[src/rtl/wb_dest_pipe.sv]
// wb_dest_pipe: EX/MEM and MEM/WB destination pipeline registers feeding the
// forwarding unit, plus load-use hazard detection against IF/ID and a
// saturating count of load-use stall cycles.
module wb_dest_pipe #(
    parameter int DATA_W = 32,
    parameter int CNT_W  = 16
) (
    input  logic              clk,
    input  logic              reset,
    input  logic              Hold,
    input  logic              Flush_EX,
    input  logic [4:0]        ID_EX_Rd,
    input  logic              ID_EX_RegWrite,
    input  logic              ID_EX_MemRead,
    input  logic [DATA_W-1:0] EX_ALU_Out,
    input  logic [DATA_W-1:0] MEM_Read_Data,
    input  logic [4:0]        IF_ID_Rs,
    input  logic [4:0]        IF_ID_Rt,
    output logic [4:0]        EX_MEM_Rd,
    output logic              EX_MEM_RegWrite,
    output logic              EX_MEM_MemRead,
    output logic [DATA_W-1:0] EX_MEM_ALU_Out,
    output logic [4:0]        MEM_WB_Rd,
    output logic              MEM_WB_RegWrite,
    output logic [DATA_W-1:0] MEM_WB_Data,
    output logic              Load_Use_Stall,
    output logic [CNT_W-1:0]  Stall_Count
);

    logic ex_writes_reg;

    // A write to $zero is dropped here so neither slice ever advertises it.
    always_comb begin
        ex_writes_reg  = ID_EX_RegWrite && (ID_EX_Rd != 5'd0);
        Load_Use_Stall = ID_EX_MemRead && ex_writes_reg &&
                         ((ID_EX_Rd == IF_ID_Rs) || (ID_EX_Rd == IF_ID_Rt));
    end

    // EX/MEM slice: reset > hold > flush bubble > capture from EX.
    always_ff @(posedge clk) begin
        if (reset) begin
            EX_MEM_Rd       <= '0;
            EX_MEM_RegWrite <= 1'b0;
            EX_MEM_MemRead  <= 1'b0;
            EX_MEM_ALU_Out  <= '0;
        end else if (!Hold) begin
            if (Flush_EX) begin
                EX_MEM_Rd       <= '0;
                EX_MEM_RegWrite <= 1'b0;
                EX_MEM_MemRead  <= 1'b0;
                EX_MEM_ALU_Out  <= '0;
            end else begin
                EX_MEM_Rd       <= ID_EX_Rd;
                EX_MEM_RegWrite <= ex_writes_reg;
                EX_MEM_MemRead  <= ID_EX_MemRead;
                EX_MEM_ALU_Out  <= EX_ALU_Out;
            end
        end
    end

    // MEM/WB slice: advances from the old EX/MEM contents even on a flush edge.
    always_ff @(posedge clk) begin
        if (reset) begin
            MEM_WB_Rd       <= '0;
            MEM_WB_RegWrite <= 1'b0;
            MEM_WB_Data     <= '0;
        end else if (!Hold) begin
            MEM_WB_Rd       <= EX_MEM_Rd;
            MEM_WB_RegWrite <= EX_MEM_RegWrite;
            MEM_WB_Data     <= EX_MEM_MemRead ? MEM_Read_Data : EX_MEM_ALU_Out;
        end
    end

    // Saturating load-use stall counter; keeps counting while the pipe is held.
    always_ff @(posedge clk) begin
        if (reset) begin
            Stall_Count <= '0;
        end else if (Load_Use_Stall && (Stall_Count != '1)) begin
            Stall_Count <= Stall_Count + CNT_W'(1);
        end
    end

endmodule

[config.mk]
export PLATFORM = asap7
export DESIGN_NAME = wb_dest_pipe
export DESIGN_NICKNAME = d
export VERILOG_FILES = /design/src/rtl/wb_dest_pipe.sv
export SDC_FILE = /design/constraint.sdc
export NUM_CORES = 1
export LEC_CHECK = 0
export BUFFER_PORTS_ARGS = -buffer_cell BUFx4_ASAP7_75t_R
export CORE_MARGIN = 2
export CORE_UTILIZATION = 30
export CORNER = TC
export CTS_CLUSTER_DIAMETER = 40
export DETAILED_ROUTE_END_ITERATION = 8
export HOLD_SLACK_MARGIN = 8.0
export PLACE_DENSITY_LB_ADDON = 0.15
export SLEW_MARGIN = 20
export SYNTH_ARGS = -nofsm -noshare
export SYNTH_HDL_FRONTEND = slang
export SYNTH_SLANG_ARGS = --single-unit
[constraint.sdc]
# times in ps, capacitances in fF
create_clock -name clk -period 490 [get_ports clk]
set_clock_uncertainty 15 [all_clocks]
set_input_delay 24.5 -clock clk [delete_from_list [all_inputs] [get_ports clk]]
set_output_delay 24.5 -clock clk [all_outputs]
set_load 2 [all_outputs]
==> results of run 1 <==
## worst register-to-register path, delay by kind of cell, from the launching register on
family / cells / stage delay [ps]
and+or+nand+nor: 1 / 18
DFF: 1 / 56
AOI/OAI and AO/OA: 2 / 53
buffers and inverters: 3 / 156
## per-stage QoR
stage	hold WS (ps)	area, um2
global placement	41.5	83.7
detailed placement	42.3	83.7
floorplan	33.1	65.2
global route	11.1	98.8
CTS	-13.0	97.5
finish	13.1	98.8
## registers in the layout, indices dropped and copies added (netlist names)
signal / flops
EX_MEM_ALU_Out: 32
EX_MEM_MemRead: 1
EX_MEM_Rd: 5
EX_MEM_RegWrite: 1
MEM_WB_Data: 32
MEM_WB_Rd: 5
MEM_WB_RegWrite: 1
Stall_Count: 16
## kinds of logic after synthesis
logic type      after synthesis  share of synthesized area (%)
compound gates              128                           26.0
xor+xnor                     10                           2.46
buf+inv                     134                           11.3
flops                        93                           41.6
simple gates                131                           18.7
## cells in the final DEF (no fill, tap or decap), types with 3 or more instances in the layout
master / synthesis / final
OA21x2: 3 / 3
NOR2x1: 5 / 5
AND4x1: 3 / 3
BUFx4: 0 / 187
BUFx2: 33 / 169
AO21x1: 14 / 14
AND3x1: 10 / 10
INVx1: 97 / 95
AND3x2: 10 / 10
AO22x1: 37 / 37
OR4x2: 3 / 3
AND2x2: 40 / 40
BUFx6f: 2 / 3
OA211x2: 38 / 38
XNOR2x2: 10 / 10
AND4x2: 3 / 3
NAND2x1: 48 / 48
DFFHQNx1: 93 / 93
AND5x1: 3 / 3
AOI211x1: 33 / 33
## power breakdown
group / leakage, uW / internal, uW / total [uW] / switching [uW]
registers: 0.0207 / 233 / 239 / 5.61
logic: 0.0695 / 66.7 / 110 / 42.8
clock network: 0.00329 / 91.7 / 172 / 80.3
total: 0.0935 / 392 / 521 / 129
## cell type report
class                      count  area (um2)  share of cell area, %
timing repair buffer         352        31.1                   31.5
sequential                    93        27.1                   27.5
clock buffer                  14        2.23                   2.26
tap                          108        3.15                   3.19
multi-input combinational    269        30.7                   31.1
clock inverter                 2       0.175                  0.177
inverter                      97        4.27                   4.33
## worst paths after layout
path | to | slack (ps) | depth (start not counted)
max | EX_MEM_MemRead | 159 | 3
max reg2reg | MEM_WB_Data[26] | 182 | 6
min | Stall_Count[14] | 13 | 3
min reg2reg | Stall_Count[9] | 41 | 1
## metal layers
layer / wire, um / vias up / global-route usage (%)
M4: 181 / 104 / 3.43
M1: - / 2303 / -
M6: 0 / 0 / 0
M3: 892 / 282 / 13.1
M7: 0 / - / 0
M2: 747 / 2945 / 13.5
M5: 113 / 0 / 2.31
## what timing repair did
| action | 4_1_cts | 5_1_grt |
|---|---|---|
| endpoints found under the hold margin | 72 | 9 |
| gates resized for setup | 0 | 0 |
| setup buffers | 0 | 0 |
| setup endpoints to repair | 0 | 0 |
| hold buffers | 155 | 14 |
==> flow_metrics.tcl, run 1 <==
set metrics [dict create \
    crit_path_start_kind "register" \
    critical_path_required_ps 451 \
    grt_usage_pct 6.62 \
    cts_buffer_depth 2 \
    netlist_instances 496 \
    cp.buffers_inverters 3 \
    dieArea_um2 351 \
    ir_worst_vdd_v 0.00161 \
    clock_sinks 93 \
    syn_area_per_cell_um2 0.131 \
    synth.largest_area_cell "DFFHQNx1" \
    area_growth_pct 51.5 \
    yosys-top-cells-area "DFFHQNx1, AOI211x1, AO22x1" \
    initial_utilization_pct 30.4 \
    outcome "completed" \
    synthTopCellsByCount "INVx1, DFFHQNx1, NAND2x1" \
    hp-start "reset" \
    clock_latency_ps 65 \
    tns_ps 0 \
    cts_tree "built" \
    crit_family "buffers and inverters" \
    htreeDepth 3 \
    yosysUniqueCellTypes 27 \
    fin_nets 907 \
    utilization_pct 46.1 \
    io_buffers 178 \
    cts_root_buf "BUFx4" \
    worstMarginPinSlew_ps 204 \
    cp_data_arrival_time_ps 292 \
    power_uw 521 \
    rsz0062_at_grt "no" \
    reg2reg_from "EX_MEM_MemRead" \
    grt_pass1_vias 5658 \
    antenna-diode-count 0 \
    setup_slack_ps 159 \
    p_leak_uw 0.0935 \
    synth_top_area_share_pct 41.6 \
    worstPathMaxFanout 39 \
    vias_per_cell 6.03 \
    place_congestion 0.582 \
    cts_made_buffers 9 \
    dp_hpwl_mm 1.39 \
    fmax_mhz 3020 \
    startpoint "EX_MEM_MemRead" \
    ys.warnings.count 1 \
    routedWlPerCell_um 2.07 \
    grt_max_degree 47 \
    setup_viol 0 \
    synth_area_um2 65.2 \
    ys_ff_latch 93 \
    ioPinCount 179 \
    num_rows 54 \
    die_y_um 18.7 \
    synth_nets 581 \
    grt_pass1_wl_mm 2.95 \
    drtPass1Iterations 4 \
    antenna_left 0 \
    powerDensity_nw_per_um2 5270 \
    path_cells "INVx2, BUFx6f, BUFx4" \
    layout_min_cycle_time_ps 331 \
    yosysMostFrequentCell "INVx1" \
    drv_cap 0 \
    synth_ff_type "DFFHQNx1" \
    via_count 5634 \
    critPathCaptureType "output port" \
    post-route-period-util_pct 67.6 \
    cp_slowest_cell "INVx2" \
    fp.dieW_um 18.7 \
    core_um2 214 \
    fillers 1114 \
    finalHoldViolations 0 \
    fin_cells 935 \
    hold_path_class "in -> reg" \
    clkSlewWorstSetupHoldPaths_ps 28 \
    ys_async_sr_fraction_pct 0 \
    yosysSeqAreaShare_pct 41.6 \
    drt-initial-drc-count 76 \
    drive_gt1_share_pct 57.8 \
    worst-setup-path-type "reg -> out" \
    wirelength_mm 1.93 \
    overflow 0 \
    crit_path_max_incr_delay_ps 73 \
    dp_cells 748 \
    slew_headroom_pct 36.1 \
    maxSlewViolCount 0 \
    place_ws_ps 180 \
    drc 0 \
]
Note: power is estimated with default switching activity, not from simulation.
==> inputs of run 2 (changes only) <==
- clock period: 490 -> 307 ps (I/O delays scaled with it)
==> run 2 against run 1 <==
Against the previous run:
- design area grew 1.6%
- die area is the same
- combinational power grew 63%
- non-clock buffer count grew 21
- count of clock-buffer cells in the layout is the same
- wire length grew 0.31%
- largest cell class unchanged
==> flow_metrics.tcl, run 2 (synthesis gave the netlist of run 1 again) <==
set metrics [dict create \
    maxSlewViolCount 0 \
    fin_nets 928 \
    reg2reg_from "Stall_Count[6]" \
    grt_max_degree 59 \
    post-route-period-util_pct 97.0 \
    grt_pass1_wl_mm 2.94 \
    cts_buffer_depth 2 \
    dieArea_um2 351 \
    wirelength_mm 1.94 \
    hold_path_class "in -> reg" \
    drc 0 \
    setup_viol 0 \
    mostFrequentLayoutCell "BUFx4" \
    grt_pass1_vias 5708 \
    dp_hpwl_mm 1.43 \
    fin_cells 955 \
    cp_data_arrival_time_ps 336 \
    die_y_um 18.7 \
    drt-initial-drc-count 92 \
    p_leak_uw 0.0958 \
    cp_slowest_cell "OR4x2" \
    startpoint "Stall_Count[6]" \
    drv_cap 0 \
    worstPathMaxFanout 14 \
    powerDensity_nw_per_um2 8180 \
    fp.dieW_um 18.7 \
    fillers 1086 \
    drtPass1Iterations 4 \
    ctsResizeCount 0 \
    overflow 0 \
    ir_worst_vdd_v 0.00284 \
    rsz0062_at_grt "no" \
    drive_gt1_share_pct 58.8 \
    grt_usage_pct 6.57 \
    io_buffers 178 \
    cts_setup_buffers 0 \
    critPathCaptureType "register" \
    worst-setup-path-type "reg -> reg" \
    cp_common_cell "OR4x2" \
    antenna-diode-count 0 \
    reg_top3 "EX_MEM_ALU_Out x32, MEM_WB_Data x32, Stall_Count x16" \
    clock_sinks 93 \
    placed_area_um2 84.7 \
    via_count 5757 \
    fmax_mhz 3360 \
    cts_tree "built" \
    tns_ps 0 \
    min_delay_path_depth 5 \
    routedWlPerCell_um 2.03 \
    crit_path_max_incr_delay_ps 71 \
    layout_min_cycle_time_ps 298 \
    finalHoldViolations 0 \
    final_cell_mix "BUFx4, BUFx2, INVx1" \
    dp_cells 756 \
    worstMarginPinSlew_ps 139 \
    clkSlewWorstSetupHoldPaths_ps 30 \
    area_growth_pct 53.9 \
    place_congestion 0.589 \
    cts_root_buf "BUFx4" \
    slew_headroom_pct 56.6 \
    outcome "completed" \
    path_cells "OR4x2, OR4x2, AND5x1, NAND2x1, AND3x1" \
    cts_made_buffers 9 \
    hp-start "reset" \
    crit_path_start_kind "register" \
    core_um2 214 \
    fin_area_um2 100 \
    initial_utilization_pct 30.4 \
    clock_latency_ps 67 \
    rr_worst_depth 5 \
    htreeDepth 3 \
    num_rows 54 \
    critical_path_required_ps 345 \
    ctsHoldBuffers 157 \
    ioPinCount 179 \
    vias_per_cell 6.03 \
    antenna_left 0 \
]
==> run 2: layout make-up <==
cell class                      instances  area [um2]  share of cell area (%)
Timing Repair Buffer                  373        32.8                    32.7
Multi-Input combinational cell        269        30.7                    30.6
Sequential cell                        93        27.1                    27.0
Inverter                               97        4.27                    4.26
Tap cell                              108        3.15                    3.14
Clock buffer                           14        2.14                    2.14
Clock inverter                          1      0.0729                  0.0727
==> run 2: power breakdown <==
group          internal [uW]  switching [uW]
logic                    109            69.0
registers                373            8.76
clock network            139             122
total                    621             200
==> run 2: worst paths after layout <==
path | end | slack, ps
hold / removal | Stall_Count[4] | 10
setup / recovery | Stall_Count[11] | 9
setup reg to reg | Stall_Count[11] | 9
hold reg to reg | Stall_Count[9] | 40
==> run 2: critical path, delay by kind of cell (launching register included) <==
family           cells  cell delay [ps]
and+or+nand+nor      5              204
DFF                  1               65
==> run 2: per-layer routing <==
layer	up-vias	routed length (um)	GRT usage (%)
M7	-	0	0
M6	0	0	0
M5	0	111	2.50
M4	97	202	3.66
M3	312	887	12.8
M2	3004	738	13.2
M1	2344	-	-
==> run 2: through the flow <==
step	hold slack, ps	setup slack (ps)	total power [uW]	utilization [%]
after floorplan	23.9	25.9	472	-
after global placement	41.2	16.4	536	39.5
after detailed placement	41.7	12.9	537	39.5
after CTS	-22.1	11.7	822	45.9
after global routing	8.10	0.995	846	46.8
final	10.4	9.07	821	46.8
==> inputs of run 3 (changes only) <==
--- a/config.mk
+++ b/config.mk
@@ -7,5 +7,5 @@
 export LEC_CHECK = 0
 export BUFFER_PORTS_ARGS = -buffer_cell BUFx4_ASAP7_75t_R
-export CORE_MARGIN = 2
+export CORE_MARGIN = 0.75
 export CORE_UTILIZATION = 30
 export CORNER = TC
--- a/constraint.sdc
+++ b/constraint.sdc
@@ -4,3 +4,3 @@
 set_input_delay 15.35 -clock clk [delete_from_list [all_inputs] [get_ports clk]]
 set_output_delay 15.35 -clock clk [all_outputs]
-set_load 2 [all_outputs]
+set_load 0.5 [all_outputs]
==> run 3 against run 2 <==
Against the previous run:
- first-iteration DRC count shrank 33%
- total power rose by 0.33%
- sequential power hardly changed
- global-route usage increased by 1.3 points
- fmax grew 0.75%
- cell count up 1.2%
- wire length is 13% lower
- critical path type unchanged
==> flow_metrics.tcl, run 3 (synthesis gave the netlist of run 1 again) <==
set metrics [dict create \
    clock_sinks 93 \
    grt_pass1_vias 5750 \
    cts_made_buffers 9 \
    ir_worst_vdd_v 0.00232 \
    routedWlPerCell_um 1.76 \
    core_um2 214 \
    fin_nets 938 \
    cts_root_buf "BUFx4" \
    outcome "completed" \
    clkPwrFrac_pct 33.0 \
    drive_gt1_share_pct 59.3 \
    via_count 5735 \
    io_buffers 178 \
    critical_path_required_ps 345 \
    dp_hpwl_mm 1.19 \
    fin_cells 966 \
    hold_path_class "in -> reg" \
    overflow 0 \
    fillers 1102 \
    powerDensity_nw_per_um2 8140 \
    combPwrFrac_pct 20.7 \
    antenna_left 0 \
    reg_top3 "EX_MEM_ALU_Out x32, MEM_WB_Data x32, Stall_Count x16" \
    ioPinCount 179 \
    highest_layer "M5" \
    internal_power_uw 627 \
    worstPathMaxFanout 14 \
    setup_viol 0 \
    drv_cap 0 \
    p_switching_uw 196 \
    drtPass1Iterations 4 \
    cp_data_arrival_time_ps 334 \
    clock_latency_ps 66 \
    cts_tree "built" \
    num_rows 54 \
    htreeDepth 3 \
    drt-m2-wl_um 673 \
    final_cell_mix "BUFx2, BUFx4, INVx1" \
    wirelength_mm 1.70 \
    drt-initial-drc-count 62 \
    dieArea_um2 264 \
    area_growth_pct 55.3 \
    clkSlewWorstSetupHoldPaths_ps 29 \
    crit_path_start_kind "register" \
    place_congestion 0.583 \
    die_y_um 16.2 \
    cts_buffer_depth 2 \
    layout_min_cycle_time_ps 296 \
    power_uw 824 \
    maxSlewViolCount 0 \
    slew_headroom_pct 55.9 \
    p_leak_uw 0.0971 \
    worst-setup-path-type "reg -> reg" \
    drc 0 \
    finalHoldViolations 0 \
    antenna-diode-count 0 \
    vias_per_cell 5.94 \
    fmax_mhz 3380 \
    initial_utilization_pct 30.4 \
    grt_usage_pct 7.88 \
    post-route-period-util_pct 96.3 \
    worstMarginPinSlew_ps 141 \
    rsz0062_at_grt "no" \
    swShare_pct 23.8 \
    dp_cells 757 \
    p_seq_share_pct 46.3 \
    m4_length_um 145 \
    grt_max_degree 37 \
    tns_ps 0 \
    grt_pass1_wl_mm 2.66 \
    critPathCaptureType "register" \
    fp.dieW_um 16.2 \
    dr_wl_m3_um 802 \
    mostFrequentLayoutCell "BUFx2" \
]
[run 3: cell count changes in the layout (fill, tap and decap cells not counted)]
cell	previous run	this run
BUFx2	186	194
BUFx3	6	7
INVx6	0	1
BUFx4f	0	1
[run 3: layer usage]
layer	up-vias	track usage, %
M4	106	3.69
M6	0	0
M3	303	15.6
M7	-	0
M1	2365	-
M2	2961	16.5
M5	0	2.73
[run 3: timing repair]
item | in CTS | in global routing
setup buffers | 0 | 0
hold buffers | 156 | 37
endpoints found under the hold margin | 78 | 34
resized for setup | 0 | 0
[run 3: power groups by stage]
stage | Sequential (uW) | Combinational (uW) | Clock (uW)
finish | 381 | 171 | 271
CTS | 381 | 164 | 278
global route | 382 | 180 | 288
detailed placement | 397 | 130 | 0
floorplan | 395 | 67.6 | 0
global placement | 397 | 130 | 0
[run 3: critical path, stage by stage (launching register included)]
cell      delay (ps)
DFFHQNx1          65
OR4x2             51
OR4x2             70
AND5x1            43
NAND2x1           12
AND3x1            26
[run 3: cell type report]
| cell class | count | area, um2 | area share, % |
|---|---|---|---|
| Timing Repair Buffer | 383 | 33.6 | 33.2 |
| Multi-Input combinational cell | 269 | 30.7 | 30.4 |
| Sequential cell | 93 | 27.1 | 26.8 |
| Inverter | 97 | 4.27 | 4.22 |
| Tap cell | 108 | 3.15 | 3.11 |
| Clock buffer | 14 | 2.19 | 2.16 |
| Clock inverter | 2 | 0.190 | 0.187 |
[run 3: metrics by stage]
stage | worst slack [ps] | instance area (um2) | utilization [%] | hold slack, ps
6_report | 11.3 | 101 | 47.3 | 12.1
5_1_grt | 3.03 | 101 | 47.3 | 8.10
4_1_cts | 12.5 | 98.5 | 46.0 | -22.9
3_5_place_dp | 13.3 | 84.8 | 39.6 | 41.6
3_3_place_gp | 16.1 | 84.8 | 39.6 | 41.2
2_1_floorplan | 26.0 | 65.2 | - | 23.9
[run 3: final timing paths]
| path | start | endpoint | slack, ps | depth (start not counted) |
|---|---|---|---|---|
| max | Stall_Count[6] | Stall_Count[11] | 11 | 5 |
| max reg2reg | Stall_Count[6] | Stall_Count[11] | 11 | 5 |
| min reg2reg | Stall_Count[9] | Stall_Count[9] | 41 | 1 |
| min | MEM_Read_Data[16] | MEM_WB_Data[16] | 12 | 6 |
